[src/rtl/sm_fixed_pkg.sv]
// Shared definitions for the sign-magnitude fixed-point datapath.
// Word layout: bit N is the sign, bits N-1:0 are the magnitude with FRAC
// fractional bits (default Q7.8 in a 16-bit word).
// Optional build macro: SM_DIVIDE_ROUND_EN adds the ROUND state to the
// divider state enum.
package sm_fixed_pkg;

    localparam int SM_N    = 15;
    localparam int SM_FRAC = 8;

    typedef logic [SM_N:0] sm_word_t;

    localparam logic [SM_N-1:0] SM_MAX_MAG = '1;

    typedef enum logic [1:0] {
        ST_IDLE,
        ST_CALC,
`ifdef SM_DIVIDE_ROUND_EN
        ST_ROUND,
`endif
        ST_DONE
    } sm_div_state_t;

    // Magnitude field of a sign-magnitude word; negative zero maps to 0.
    function automatic logic [SM_N-1:0] sm_abs(input sm_word_t w);
        return w[SM_N-1:0];
    endfunction

endpackage

[src/rtl/sm_div_step.sv]
// One restoring-division iteration (combinational).
// Ports:
//   rem      - current partial remainder, always < divisor
//   bit_in   - next dividend bit shifted into the remainder
//   divisor  - divisor magnitude
//   rem_next - updated partial remainder
//   q_bit    - quotient bit produced by this iteration
module sm_div_step #(
    parameter int N = 15
) (
    input  logic [N-1:0] rem,
    input  logic         bit_in,
    input  logic [N-1:0] divisor,
    output logic [N-1:0] rem_next,
    output logic         q_bit
);

    logic [N:0] shifted;
    logic [N:0] diff;

    assign shifted = {rem, bit_in};
    assign diff    = shifted - {1'b0, divisor};
    assign q_bit   = (shifted >= {1'b0, divisor});
    // Both candidates are below the divisor, so they fit in N bits.
    assign rem_next = q_bit ? N'(diff) : N'(shifted);

endmodule

[src/rtl/sm_divide_seq.sv]
// Sequential sign-magnitude fixed-point divider, one quotient bit per clock.
// quotient = sign(A^B) * floor((|A| << FRAC) / |B|), saturated to 2^N-1.
// Optional build macro: SM_DIVIDE_ROUND_EN adds a ROUND cycle that rounds
// the magnitude half-up instead of truncating.
// Ports:
//   clk, rst_n        - clock, asynchronous active-low reset
//   start             - request a division (sampled only in IDLE)
//   dividend, divisor - sign-magnitude operands, sampled with start
//   busy              - operation in progress (CALC/ROUND/DONE)
//   done              - one-cycle pulse when quotient is valid
//   quotient          - sign-magnitude result, held until next completion
//   div_by_zero       - set with done when |divisor| == 0
module sm_divide_seq
    import sm_fixed_pkg::*;
#(
    parameter int N    = SM_N,
    parameter int FRAC = SM_FRAC
) (
    input  logic         clk,
    input  logic         rst_n,
    input  logic         start,
    input  logic [N:0]   dividend,
    input  logic [N:0]   divisor,
    output logic         busy,
    output logic         done,
    output logic [N:0]   quotient,
    output logic         div_by_zero
);

    localparam int QW = N + FRAC;
    localparam int CW = $clog2(QW);
    localparam logic [CW-1:0] CNT_LAST = CW'(QW - 1);
    localparam logic [N-1:0]  MAX_MAG  = '1;
`ifdef SM_DIVIDE_ROUND_EN
    // The final quotient bit lands in qacc before ROUND reads it.
    localparam int QAW = QW;
`else
    // The final quotient bit is taken straight from the step logic.
    localparam int QAW = QW - 1;
`endif

    sm_div_state_t state, state_nxt;

    logic [N-1:0]   mag_a, mag_b, rem;
    logic           sign;
    logic [QAW-1:0] qacc;
    logic [CW-1:0]  cnt;

    logic           load, step, res_load, res_dbz, res_sign;
    logic [N-1:0]   res_mag;
    logic [QW-1:0]  stream, q_final;
    logic [N-1:0]   step_rem, mag_sat;
    logic           step_q;

    // Dividend stream: |A| followed by FRAC zeros, consumed MSB first.
    assign stream = {mag_a, {FRAC{1'b0}}};

    sm_div_step #(.N(N)) u_step (
        .rem      (rem),
        .bit_in   (stream[cnt]),
        .divisor  (mag_b),
        .rem_next (step_rem),
        .q_bit    (step_q)
    );

`ifdef SM_DIVIDE_ROUND_EN
    assign q_final = qacc;
`else
    assign q_final = {qacc, step_q};
`endif

    assign mag_sat = (|q_final[QW-1:N]) ? MAX_MAG : q_final[N-1:0];

`ifdef SM_DIVIDE_ROUND_EN
    logic         round_up;
    logic [N-1:0] mag_rnd;
    // Half-up: remainder/|B| >= 1/2  <=>  2*rem >= |B|.
    assign round_up = ({rem, 1'b0} >= {1'b0, mag_b});
    assign mag_rnd  = (round_up && mag_sat != MAX_MAG) ? mag_sat + 1'b1 : mag_sat;
`endif

    always_ff @(posedge clk or negedge rst_n) begin
        if (!rst_n) state <= ST_IDLE;
        else        state <= state_nxt;
    end

    always_comb begin
        state_nxt = state;
        busy      = 1'b0;
        done      = 1'b0;
        load      = 1'b0;
        step      = 1'b0;
        res_load  = 1'b0;
        res_dbz   = 1'b0;
        res_mag   = mag_sat;
        res_sign  = sign;
        case (state)
            ST_IDLE: begin
                if (start) begin
                    load = 1'b1;
                    if (divisor[N-1:0] == '0) begin
                        // Divide by zero skips CALC; sign comes from the
                        // inputs because the sign register loads this edge.
                        state_nxt = ST_DONE;
                        res_load  = 1'b1;
                        res_dbz   = 1'b1;
                        res_mag   = MAX_MAG;
                        res_sign  = dividend[N] ^ divisor[N];
                    end else begin
                        state_nxt = ST_CALC;
                    end
                end
            end
            ST_CALC: begin
                busy = 1'b1;
                step = 1'b1;
                if (cnt == '0) begin
`ifdef SM_DIVIDE_ROUND_EN
                    state_nxt = ST_ROUND;
`else
                    state_nxt = ST_DONE;
                    res_load  = 1'b1;
`endif
                end
            end
`ifdef SM_DIVIDE_ROUND_EN
            ST_ROUND: begin
                busy      = 1'b1;
                state_nxt = ST_DONE;
                res_load  = 1'b1;
                res_mag   = mag_rnd;
            end
`endif
            ST_DONE: begin
                busy      = 1'b1;
                done      = 1'b1;
                state_nxt = ST_IDLE;
            end
            default: state_nxt = ST_IDLE;
        endcase
    end

    always_ff @(posedge clk or negedge rst_n) begin
        if (!rst_n) begin
            mag_a       <= '0;
            mag_b       <= '0;
            sign        <= 1'b0;
            rem         <= '0;
            qacc        <= '0;
            cnt         <= '0;
            quotient    <= '0;
            div_by_zero <= 1'b0;
        end else begin
            if (load) begin
                mag_a <= dividend[N-1:0];
                mag_b <= divisor[N-1:0];
                sign  <= dividend[N] ^ divisor[N];
                rem   <= '0;
                qacc  <= '0;
                cnt   <= CNT_LAST;
            end else if (step) begin
                rem  <= step_rem;
                qacc <= {qacc[QAW-2:0], step_q};
                cnt  <= cnt - CW'(1);
            end
            if (res_load) begin
                // A zero magnitude never carries a sign.
                quotient    <= {res_sign & (|res_mag), res_mag};
                div_by_zero <= res_dbz;
            end
        end
    end

endmodule

[config.mk]
export PLATFORM = ihp-sg13g2
export DESIGN_NAME = sm_divide_seq
export DESIGN_NICKNAME = d
export VERILOG_FILES = /design/src/rtl/sm_fixed_pkg.sv /design/src/rtl/sm_div_step.sv /design/src/rtl/sm_divide_seq.sv
export SDC_FILE = /design/constraint.sdc
export NUM_CORES = 1
export LEC_CHECK = 0
export BUFFER_PORTS_ARGS = -buffer_cell sg13g2_buf_2
export CAP_MARGIN = 25
export CELL_PAD_IN_SITES_DETAIL_PLACEMENT = 0
export CELL_PAD_IN_SITES_GLOBAL_PLACEMENT = 1
export CORE_AREA = 35 35 134 210
export DETAILED_ROUTE_END_ITERATION = 12
export DIE_AREA = 0 0 169 245
export GPL_ROUTABILITY_DRIVEN = 1
export GPL_TIMING_DRIVEN = 1
export PLACE_DENSITY_LB_ADDON = 0.2
export SLEW_MARGIN = 20
export SYNTH_ARGS = -nofsm -noshare
export SYNTH_HDL_FRONTEND = slang
export SYNTH_SLANG_ARGS = --single-unit
[constraint.sdc]
create_clock -name clk -period 3.8 [get_ports clk]
set_input_delay 0.19 -clock clk [delete_from_list [all_inputs] [get_ports clk]]
set_output_delay 0.19 -clock clk [all_outputs]
set_load 0.05 [all_outputs]
[ihp-sg13g2_excerpts/config.mk]
# From ihp-sg13g2/config.mk (excerpt)
# The design's config.mk overrides what is set with ?=.
export DONT_USE_CELLS += \
sg13g2_lgcp_1 \
sg13g2_sighold \
sg13g2_slgcp_1 \
sg13g2_dfrbp_2
export CORE_MARGIN ?= 17.5
export PLACE_DENSITY ?= 0.65
export MIN_ROUTING_LAYER    ?= Metal2
export MAX_ROUTING_LAYER    ?= Metal5
[ihp-sg13g2_excerpts/tech.lef]
# From ihp-sg13g2/lef/sg13g2_tech.lef (excerpt)
LAYER Metal2
  TYPE ROUTING ;
  DIRECTION VERTICAL ;
  PITCH 0.48 ;
  WIDTH 0.20 ;
END Metal2
LAYER Metal3
  TYPE ROUTING ;
  DIRECTION HORIZONTAL ;
  PITCH 0.42 ;
  WIDTH 0.20 ;
END Metal3
LAYER Metal4
  TYPE ROUTING ;
  DIRECTION VERTICAL ;
  PITCH 0.48 ;
  WIDTH 0.20 ;
END Metal4
LAYER Metal5
  TYPE ROUTING ;
  DIRECTION HORIZONTAL ;
  PITCH 0.42 ;
  WIDTH 0.20 ;
END Metal5
# From ihp-sg13g2/lef/sg13g2_stdcell.lef (excerpt)
SITE CoreSite
  CLASS CORE ;
  SIZE 0.48 BY 3.78 ;
END CoreSite
[ihp-sg13g2_excerpts/setRC.tcl]
# From ihp-sg13g2/setRC.tcl (excerpt)
# Resistance in kohm and capacitance in pF, per um of wire. Final timing uses extracted values instead.
set_layer_rc -layer Metal2 -resistance 2.53519E-03 -capacitance 1.69121E-04
set_layer_rc -layer Metal3 -resistance 1.54329E-03 -capacitance 1.82832E-04
set_layer_rc -layer Metal4 -resistance 6.31424E-04 -capacitance 1.66454E-04
set_layer_rc -layer Metal5 -resistance 6.84051E-04 -capacitance 8.57431E-05
set_wire_rc -signal -resistance 2.07259E-03 -capacitance 1.73072E-04
set_wire_rc -clock -resistance 2.48603E-03 -capacitance 1.44812E-04
[ihp-sg13g2_excerpts/cells.lib]
/* An excerpt, not the whole library; the values are those that the flow read. It holds, for a
   selection of cell families, the type with the most total area after synthesis. Some cells of the
   worst setup path after layout are included. Some of that path's arcs have their delay table, in
   full. Where several tables fit an arc's edges, the slowest sets its delay; tables that set no
   delay on this path are left out. Further tables are examples, with their first few index points
   only. Everything else is left out. */
/* ihp-sg13g2/lib/sg13g2_stdcell_typ_1p20V_25C.lib */
library (sg13g2_stdcell_typ_1p20V_25C) {
  delay_model : table_lookup;
  capacitive_load_unit (1,pf);
  leakage_power_unit : "1pW";
  time_unit : "1ns";
  voltage_unit : "1V";
  nom_temperature : 25;
  nom_voltage : 1.2;
  operating_conditions (sg13g2_stdcell_typ_1p20V_25C) {
    process : 1;
    temperature : 25;
    voltage : 1.2;
  }
  lu_table_template (TIMING_DELAY_7x7ds1) {
    variable_1 : input_net_transition;
    variable_2 : total_output_net_capacitance;
  }
  power_lut_template (passive_POWER_7x1ds1) {
    variable_1 : input_transition_time;
  }
  cell (sg13g2_a221oi_1) {
    area : 14.5152;
    pin (Y) {
      direction : "output";
      function : "!((A1*A2)+(B1*B2)+C1)";
      timing () {
        related_pin : "A1";
        timing_sense : negative_unate;
        timing_type : combinational;
        when : "(A2 * B1 * !B2 * !C1)";
        cell_rise (TIMING_DELAY_7x7ds1) {
          index_1 ("0.0186, 0.0966, 0.174, 0.3294, 0.6408, 1.263, 2.5074");
          index_2 ("0.001, 0.0234, 0.039, 0.0648, 0.108, 0.18, 0.3");
          values ( \
            "0.10679, 0.30735, 0.444921, 0.671691, 1.05128, 1.68375, 2.7378", \
            "0.135137, 0.3378, 0.475713, 0.703604, 1.08316, 1.71695, 2.77014", \
            "0.154811, 0.360753, 0.498959, 0.72667, 1.1073, 1.73988, 2.79421", \
            "0.183059, 0.401952, 0.541986, 0.770378, 1.15091, 1.784, 2.83895", \
            "0.219355, 0.471195, 0.61993, 0.854234, 1.2376, 1.87153, 2.92674", \
            "0.256057, 0.574737, 0.74316, 0.998888, 1.39894, 2.04265, 3.09675", \
            "0.29415, 0.717137, 0.92849, 1.22462, 1.67253, 2.3567, 3.43885" \
          );
        }
      }
    }
    pin (A1) {
      direction : "input";
      capacitance : 0.00296655;
    }
    pin (A2) {
      direction : "input";
      capacitance : 0.00300247;
    }
    pin (B1) {
      direction : "input";
      capacitance : 0.00292453;
    }
    pin (B2) {
      direction : "input";
      capacitance : 0.00302059;
    }
    pin (C1) {
      direction : "input";
      capacitance : 0.0028559;
    }
  }
  cell (sg13g2_dfrbpq_1) {
    area : 48.9888;
    cell_leakage_power : 510.516;
    pin (Q) {
      direction : "output";
      function : "IQ";
    }
    pin (CLK) {
      direction : "input";
      capacitance : 0.00276968;
      internal_power () {
        rise_power (passive_POWER_7x1ds1) {
          index_1 ("0.0186, 0.0966");
          values ( \
            "0.0110468, 0.0106605" \
          );
        }
      }
    }
    pin (D) {
      direction : "input";
      capacitance : 0.00141962;
    }
    pin (RESET_B) {
      direction : "input";
      capacitance : 0.00508666;
    }
    ff (IQ,IQN) {
      clear : "RESET_B'";
      clocked_on : "CLK";
      next_state : "D";
    }
  }
  cell (sg13g2_mux2_1) {
    area : 18.144;
    cell_leakage_power : 246.339;
    pin (X) {
      direction : "output";
      function : "(!S*A0)+(S*A1)";
      timing () {
        related_pin : "S";
        timing_sense : negative_unate;
        timing_type : combinational;
        when : "(A0 * !A1)";
        cell_fall (TIMING_DELAY_7x7ds1) {
          index_1 ("0.0186, 0.0966, 0.174, 0.3294, 0.6408, 1.263, 2.5074");
          index_2 ("0.001, 0.0234, 0.039, 0.0648, 0.108, 0.18, 0.3");
          values ( \
            "0.138607, 0.204684, 0.240811, 0.299048, 0.395457, 0.555442, 0.821987", \
            "0.171992, 0.237997, 0.274246, 0.332492, 0.428918, 0.58914, 0.855724", \
            "0.193266, 0.259153, 0.295551, 0.353757, 0.450214, 0.610351, 0.876965", \
            "0.223782, 0.289763, 0.326061, 0.384371, 0.480781, 0.640974, 0.90745", \
            "0.268417, 0.334422, 0.370815, 0.429111, 0.525507, 0.685743, 0.952196", \
            "0.330238, 0.396961, 0.433315, 0.491585, 0.588106, 0.748273, 1.01484", \
            "0.412935, 0.481315, 0.517845, 0.576458, 0.672935, 0.833431, 1.0999" \
          );
        }
      }
    }
    pin (A0) {
      direction : "input";
      capacitance : 0.00278055;
    }
    pin (A1) {
      direction : "input";
      capacitance : 0.00288461;
    }
    pin (S) {
      direction : "input";
      capacitance : 0.00505031;
    }
  }
  cell (sg13g2_o21ai_1) {
    area : 9.072;
    cell_leakage_power : 126.64;
    pin (Y) {
      direction : "output";
      function : "!((A1+A2)*B1)";
    }
    pin (A1) {
      direction : "input";
      capacitance : 0.00337155;
    }
    pin (A2) {
      direction : "input";
      capacitance : 0.0033406;
    }
    pin (B1) {
      direction : "input";
      capacitance : 0.00320963;
    }
  }
}
### Word-level counts from Yosys, hierarchy flattened

Cells that the tools add are included.
Widths: inputs -> output; s select.

* add/sub/neg operators: 2
* $lt $le $gt $ge: 2
* equal/unequal tests: 4
* muxes and demuxes: 30
* bitwise logic cells: 2
* reduce and logical (&&, ||, !) cells: 8

Operators by type and width (number)
* $mux 15: 7
* $mux 22: 2
* $ge 16x15->1: 1
* $logic_not 15->1: 1
* $reduce_or 15->1: 1
* $sub 15x15->15: 1
* $mux 1: 13
* $mux 5: 2
* $reduce_or 8->1: 1
* $lt 5x6->1 const B: 1
* $mux 2: 3
* $bmux 1 s5: 1
* $logic_not 5->1: 1
* $sub 5x1->5 const B: 1
* $ne 2x2->1 const B: 2
* $pmux 2 s2: 1
* $eq 2x1->1 const B: 1
* $eq 2x2->1 const B: 1
* $logic_not 2->1: 1
* $pmux 1 s2: 1
* $reduce_and 2->1: 1
* $reduce_bool 2->1: 1
* $reduce_or 2->1: 1
* $and 1x1->1: 1
* $xor 1x1->1: 1

* register bits after elaboration: 92
* input port bits: 35
* output and inout port bits: 19
* logic and storage cells: 57

### Depth between registers and ports, before layout

* depth after elaboration: 9
* depth in mapped cells: 15
* depth with buffers taken out: 12

### Cells and area by module

Synthesis repeated with hierarchy kept, for this count alone.

* cells, all modules: 490
* area, all modules: 8686.6 µm²

Modules (own cells, without submodules)
* sm_divide_seq: times used 1, cells an instance 352, area each 7209.7 µm²
* sm_div_step: times used 1, cells an instance 138, area each 1476.9 µm²

### Least setup slack after synthesis

OpenSTA, ideal clock, no wires.

* path kind: register to register
* from: reg cnt[2]
* to: reg rem[8]
* data arrival time: 1838 ps
* data required time: 3674 ps
* path slack: 1835 ps
* cell stages (with the launch flop): 16
* cell sequence: dfrbpq_1 > buf_16 > mux2_1 > a22oi_1 > a221oi_1 > nor2_2 > nand4_1 > a221oi_1 > nor3_1 > nor3_2 > nand3_1 > buf_4 > buf_16 > nand4_1 > xor2_1 > o21ai_1

* word-level cells in the longest chain between the ends: 6
* elaborated cells on any way between the ends: 7

Ends and longest elaborated chain
* start, declared: line sm_divide_seq.sv:47 `logic [CW-1:0] cnt;`
* start signal, assigned: line sm_divide_seq.sv:164 `cnt <= cnt - CW'(1);`
* $bmux 1 s5 (*): line sm_divide_seq.sv:60 `.bit_in (stream[cnt]),`
* $mux 1 (not written as such) (*): line sm_divide_seq.sv:60
* $sub 15x15->15 / $ge 16x15->1 (equally long branches): line sm_div_step.sv:22, sm_div_step.sv:23
* $mux 15 (*): line sm_div_step.sv:25 `assign rem_next = q_bit ? N'(diff) : N'(shifted);`
* $mux 15 (*): line sm_divide_seq.sv:161 `end else if (step) begin`
* $mux 15 (*): line sm_divide_seq.sv:154 `if (load) begin`
* end signal, assigned: line sm_divide_seq.sv:162 `rem <= step_rem;`
* end, declared: line sm_divide_seq.sv:44 `logic [N-1:0] mag_a, mag_b, rem;`

Every way passes the cells marked *; elsewhere a longest branch is shown, timed or not. The select of a mux whose other input is x is not followed.
A chain may end at the register's enable or synchronous reset.

### Worst setup path after layout

* from: reg cnt[2]
* to: reg rem[7]

The elaborated chain is that of the path after synthesis.

### Use of the excerpt's cells after synthesis

Cells by type
* dfrbpq_1: number 92, total area 4507.0 µm²
* o21ai_1: number 62, total area 562.5 µm²
* mux2_1: number 24, total area 435.5 µm²
* a221oi_1: number 3, total area 43.5 µm²
* other types (30): number 313, total area 2954.9 µm²
* total: number 494, total area 8503.3 µm²

### Slew, load and delay along the final worst setup path

Loads are pin plus wire capacitance. Wire resistance can move a delay away from a plain table lookup.

* path kind: register to register
* clock arrival at the launching flip-flop: 0.2910 ns

Arcs
* dfrbpq_1: arc CLK->Q, transitions rise->rise, wire delay to the input 0.0000 ns, input transition 0.0291 ns, load 0.0178 pF, arc delay 0.2104 ns, output arrival 0.5013 ns
* buf_1: arc A->X, transitions rise->rise, wire delay to the input 0.0001 ns, input transition 0.0801 ns, load 0.0265 pF, arc delay 0.1505 ns, output arrival 0.6519 ns
* mux2_1: arc S->X, transitions rise->fall, wire delay to the input 0.0002 ns, input transition 0.1140 ns, load 0.0042 pF, arc delay 0.1864 ns, output arrival 0.8384 ns
* a22oi_1: arc B1->Y, transitions fall->rise, wire delay to the input 0.0000 ns, input transition 0.0385 ns, load 0.0048 pF, arc delay 0.0875 ns, output arrival 0.9260 ns
* a221oi_1: arc A2->Y, transitions rise->fall, wire delay to the input 0.0000 ns, input transition 0.0811 ns, load 0.0105 pF, arc delay 0.1257 ns, output arrival 1.0517 ns
* nor2_2: arc B->Y, transitions fall->rise, wire delay to the input 0.0001 ns, input transition 0.1286 ns, load 0.0114 pF, arc delay 0.0974 ns, output arrival 1.1492 ns
* nand4_1: arc B->Y, transitions rise->fall, wire delay to the input 0.0001 ns, input transition 0.0795 ns, load 0.0185 pF, arc delay 0.2341 ns, output arrival 1.3834 ns
* a221oi_1: arc A1->Y, transitions fall->rise, wire delay to the input 0.0004 ns, input transition 0.2304 ns, load 0.0197 pF, arc delay 0.3407 ns, output arrival 1.7245 ns
* nor3_1: arc A->Y, transitions rise->fall, wire delay to the input 0.0004 ns, input transition 0.3040 ns, load 0.0077 pF, arc delay 0.1313 ns, output arrival 1.8562 ns
* nor3_2: arc B->Y, transitions fall->rise, wire delay to the input 0.0001 ns, input transition 0.0885 ns, load 0.0171 pF, arc delay 0.1599 ns, output arrival 2.0162 ns
* nand3_1: arc C->Y, transitions rise->fall, wire delay to the input 0.0003 ns, input transition 0.1409 ns, load 0.0310 pF, arc delay 0.2846 ns, output arrival 2.3011 ns
* buf_1: arc A->X, transitions fall->fall, wire delay to the input 0.0005 ns, input transition 0.2722 ns, load 0.0390 pF, arc delay 0.2175 ns, output arrival 2.5191 ns
* nand3_1: arc A->Y, transitions fall->rise, wire delay to the input 0.0003 ns, input transition 0.1275 ns, load 0.0062 pF, arc delay 0.0753 ns, output arrival 2.5947 ns
* xor2_1: arc B->X, transitions rise->rise, wire delay to the input 0.0001 ns, input transition 0.0607 ns, load 0.0055 pF, arc delay 0.1176 ns, output arrival 2.7123 ns
* o21ai_1: arc A2->Y, transitions rise->fall, wire delay to the input 0.0000 ns, input transition 0.0813 ns, load 0.0035 pF, arc delay 0.0696 ns, output arrival 2.7820 ns

* data arrival time: 2.7820 ns
* data required time: 3.9684 ns
* path slack: 1.1864 ns

==> flow_results.org <==
** Outcome
- Outcome :: finished, violations left
- Violations in the final reports :: fanout limit

** Route
- Uppermost signal routing layer after detailed routing :: Metal4
- In the routed design, unresolved DRC markers number 0.
- After detailed routing, the average wire length per cell comes to 28.27 um.
- For this block, the initial DRC count from the detailed router was 207.
- Number of routed nets with antenna violations :: 0
- Count of vias placed by the detailed router :: 3692
- Total wire length after detailed routing :: 16.42 mm
- Detailed routing placed a total of 7.009 mm of wire on Metal3.
- For this block, wires on Metal2 add up to 8.722 mm.
- Pre-Repair DR Iteration Count :: 4
- In the routed layout, each cell is associated on average with a via count of 6.355.
- Metal4 WL :: 690 um

** STA
- Hold WS :: 63.86 ps
- Number of max-fanout violations in the final report :: 1
- Final-layout setup total negative slack :: 0 ps
- Measured against its own limit, the worst slew margin works out to 0.8518.
- The number of pins with negative max-slew slack in the final report was 0.
- Max Clock Skew :: 9.554 ps
- Actual slew at the worst max-slew pin :: 371.6 ps
- Final-report setup violation count :: 0
- Timing-limited maximum frequency :: 382.6 MHz
- Ratio of final minimum period to clock period :: 0.6878
- Setup repair after global routing left no endpoint under its margin.
- Final Hold Fails :: 0
- The worst path meets setup with 1186 ps of slack.
- Counting I/O delays and the setup requirement, the final critical path takes 2614 ps.

** Pwr
- Power Dens Cells :: 476.4 mW/mm^2
- Overall power consumption after layout is estimated at 4.629 mW.
- Of the total power, the share spent switching nets is 0.3032.
- Maximum vdd ir drop :: 6.313 mV
- The share of total power dissipated in combinational logic is 0.340.
- The share of total power dissipated in sequential elements is 0.459.
- Leakage component of the power :: 500.4 nW
- Summed over all nets, the switching power comes to 1.404 mW.
- The internal power of the cells totals 3.225 mW.
- Clock power share :: 0.200

** Synthesis
- Avg Synthesized Cell Area :: 17.21 sq um
- Synth Cell Area :: 0.008504 sq mm
- Top post-synthesis cells by count :: dfrbpq_1 (92), o21ai_1 (62), inv_1 (54), nand3_1 (48), nand2_1 (39)
- Counting distinct cell types in the post-synthesis netlist gives 34.
- Number of synthesized register bits :: 92
- For this run, the number of Yosys warnings is 1.
- Share of the yosys chip area belonging to registers :: 0.5300
- Predominant post-synthesis flop cell :: dfrbpq_1
- dfrbpq_1 is the most common cell in the netlist.
- Cell count after synthesis :: 494
- Of the post-synthesis cell area, the dominant cell type holds 0.5300.
- Syn Nets :: 529
- The synthesized design spends more area on one cell type than any other, namely dfrbpq_1.
- Yosys attributes the largest share of cell area to dfrbpq_1 (53%), o21ai_1 (6.6%), mux2_1 (5.1%).

** Place
- Hpwl dp :: 13.03 mm
- Buffers placed on the I/O ports in this run total 53.
- At the placement stage, the worst setup path has a slack of 1220 ps.
- Routability-driven placement finished with a final weighted congestion of 0.5091.

** Worst setup path
- Data on the critical path arrives at its endpoint at 2780 ps.
- Register-to-Register Path Depth :: 14
- Cells traversed along the worst timing path :: buf_1 > mux2_1 > a22oi_1 > a221oi_1 > nor2_2 > nand4_1 > a221oi_1 > nor3_1 > nor3_2 > nand3_1 > buf_1 > nand3_1 > xor2_1 > o21ai_1
- Crit path required time :: 3970 ps
- R2r startpoint :: cnt[2]
- Type of destination of the critical path :: flip-flop
- By startpoint and endpoint, the worst setup path is classified as reg2reg.
- The worst register-to-register path ends at rem[7].
- For this design, the slowest cell found on the critical path is a221oi_1.
- Along the worst path, the maximum fanout reaches 8.
- In this run the register-to-register setup slack is 1190 ps.
- Broken down by cell family, the worst path's largest delay share belongs to simple AND/OR/NAND/NOR gates.
- For this run, the slowest stage of the critical path takes 340 ps.
- Kind of launch point of the worst setup path :: flip-flop
- Buffering stage count on the worst path with inverters included :: 2

** Floorplanning
- I/O pin count :: 54
- The die is 245 um tall.
- Core Box Area :: 0.01682 sq mm
- Die Footprint :: 0.04141 sq mm
- In this run the horizontal extent of the chip is 169 um.
- In this run the core area contains 45 standard-cell rows.
- Well-tap cell count :: 0
- For this configuration, the core starts out at a cell density of 0.5056.

** Hold path
- The worst hold path belongs to the class in2reg.
- The worst hold path begins at divisor[9].
- WHS Path Cells :: 3
- The path with the worst hold slack has its endpoint at mag_b[9].

** CTS
- The later pin in the worst-skew pair is clocked with a latency of 300 ps.
- In this run, post-CTS hold repair placed 0 buffers.
- Clock tree synthesis found a total of 92 sinks.
- Buffers inserted during clock tree synthesis total 17.
- Buffer cell driving the clock tree root :: buf_8
- The H-tree was split into 4 levels.
- Number of buffers inserted by post-CTS setup repair :: 0
- TritonCTS clock tree :: done
- No sink is reached through more buffers than the 2 on the longest clock path.
- After clock tree synthesis, the repair step resized 0 gates.
- Worst-path clk slew :: 30 ps

** Global routing
- The initial antenna violation count came to 0.
- The via count of the first global-routing pass was 3868.
- Global-route wire length before repair :: 26.03 mm
- For this run, the total global-route usage over all layers was measured as 0.05521.
- Largest net degree at the start of global routing :: 17
- Remaining global-route overflow :: 0

** Layout
- Ratio of cells with drive above 1 in the final layout :: 0.1325
- Number of diodes added for antenna fixing :: 0
- Fillers :: 912
- Synthesis-to-layout area growth :: 14.27%
- Layout net count :: 614

** Run
- Max_cap viols :: 0
## worst min-delay path, stage by stage
cell and delay [ps]:
buf_2 60, nand2_1 30, o21ai_1 40
## logic make-up after synthesis
logic type | Yosys count | synth area share
compound gates | 100 | 0.1141
flops | 92 | 0.5300
simple gates | 170 | 0.1799
xor+xnor | 25 | 0.04268
mux | 26 | 0.06017
buf+inv | 81 | 0.07319
## cell usage in the layout (no fill, tap or decap)
| master | Yosys | layout |
|---|---|---|
| xor2_1 | 13 | 13 |
| a221oi_1 | 3 | 3 |
| nand2b_1 | 12 | 12 |
| or3_1 | 2 | 2 |
| buf_8 | 2 | 1 |
| nand4_1 | 7 | 7 |
| nand2_1 | 39 | 39 |
| nor3_1 | 4 | 4 |
| buf_2 | 1 | 53 |
| nor2b_2 | 1 | 1 |
| mux2_1 | 24 | 24 |
| buf_1 | 19 | 40 |
| nor4_2 | 2 | 2 |
| or2_1 | 5 | 5 |
| a21oi_1 | 12 | 12 |
| buf_16 | 2 | 16 |
| inv_1 | 54 | 58 |
| nand3_1 | 48 | 48 |
| mux4_1 | 2 | 2 |
| nand2_2 | 1 | 1 |
| nor2_1 | 20 | 20 |
| o21ai_1 | 62 | 62 |
| nor4_1 | 9 | 9 |
| nor2_2 | 2 | 2 |
| nor2b_1 | 8 | 8 |
| or4_1 | 1 | 1 |
| nand3b_1 | 3 | 3 |
| a21o_1 | 3 | 3 |
| and2_1 | 5 | 5 |
| xnor2_1 | 12 | 12 |
| a22oi_1 | 20 | 20 |
| dfrbpq_1 | 92 | 92 |
| nor3_2 | 1 | 1 |
## layer usage
metal | track usage | vias up
Metal3 | 0.08419 | 72
Metal5 | 0 | -
Metal2 | 0.1422 | 1686
Metal4 | 0 | 0
Metal1 | - | 1934
## stage by stage
step	cell area, sq um	util	std cells
global placement	8947	0.5319	560
floorplan	8504	-	494
detailed placement	8947	0.5319	560
global route	9718	0.5778	581
CTS	9718	0.5778	581
finish	9718	0.5778	581
## state kept, by name (all words and copies together) (netlist names)
signal and cells:
rem 15, quotient 16, qacc 22, sign 1, div_by_zero 1, state 2, mag_a 15, cnt 5
mag_b 15
## worst max-delay path by stage
stage,from,to,slack (ps),cells past startpoint
6_report,cnt[2],rem[7],1190,14
3_3_place_gp,cnt[2],rem[5],1330,14
4_1_cts,cnt[2],rem[7],1190,14
2_1_floorplan,cnt[2],rem[8],1840,15
3_5_place_dp,cnt[2],rem[7],1220,14
5_1_grt,cnt[2],rem[7],960,14
## power by group through the flow
stage | logic [mW] | registers [mW] | clock network, mW
6_report | 1.58 | 2.13 | 0.927
5_1_grt | 1.77 | 2.17 | 0.978
4_1_cts | 1.59 | 2.13 | 0.946
3_5_place_dp | 1.58 | 2.14 | 0
3_3_place_gp | 1.56 | 2.13 | 0
2_1_floorplan | 1.26 | 2.15 | 0
## final cells by class
cell class	instances	area (sq um)	share of cell area
Multi-Input combinational cell	321	3375	0.3473
Inverter	54	293.9	0.03025
Clock inverter	4	21.77	0.002240
Timing Repair Buffer	93	771.1	0.07935
Clock buffer	17	749.3	0.07711
Sequential cell	92	4507	0.4638
No activity file was read; power rests on OpenSTA's default activity.
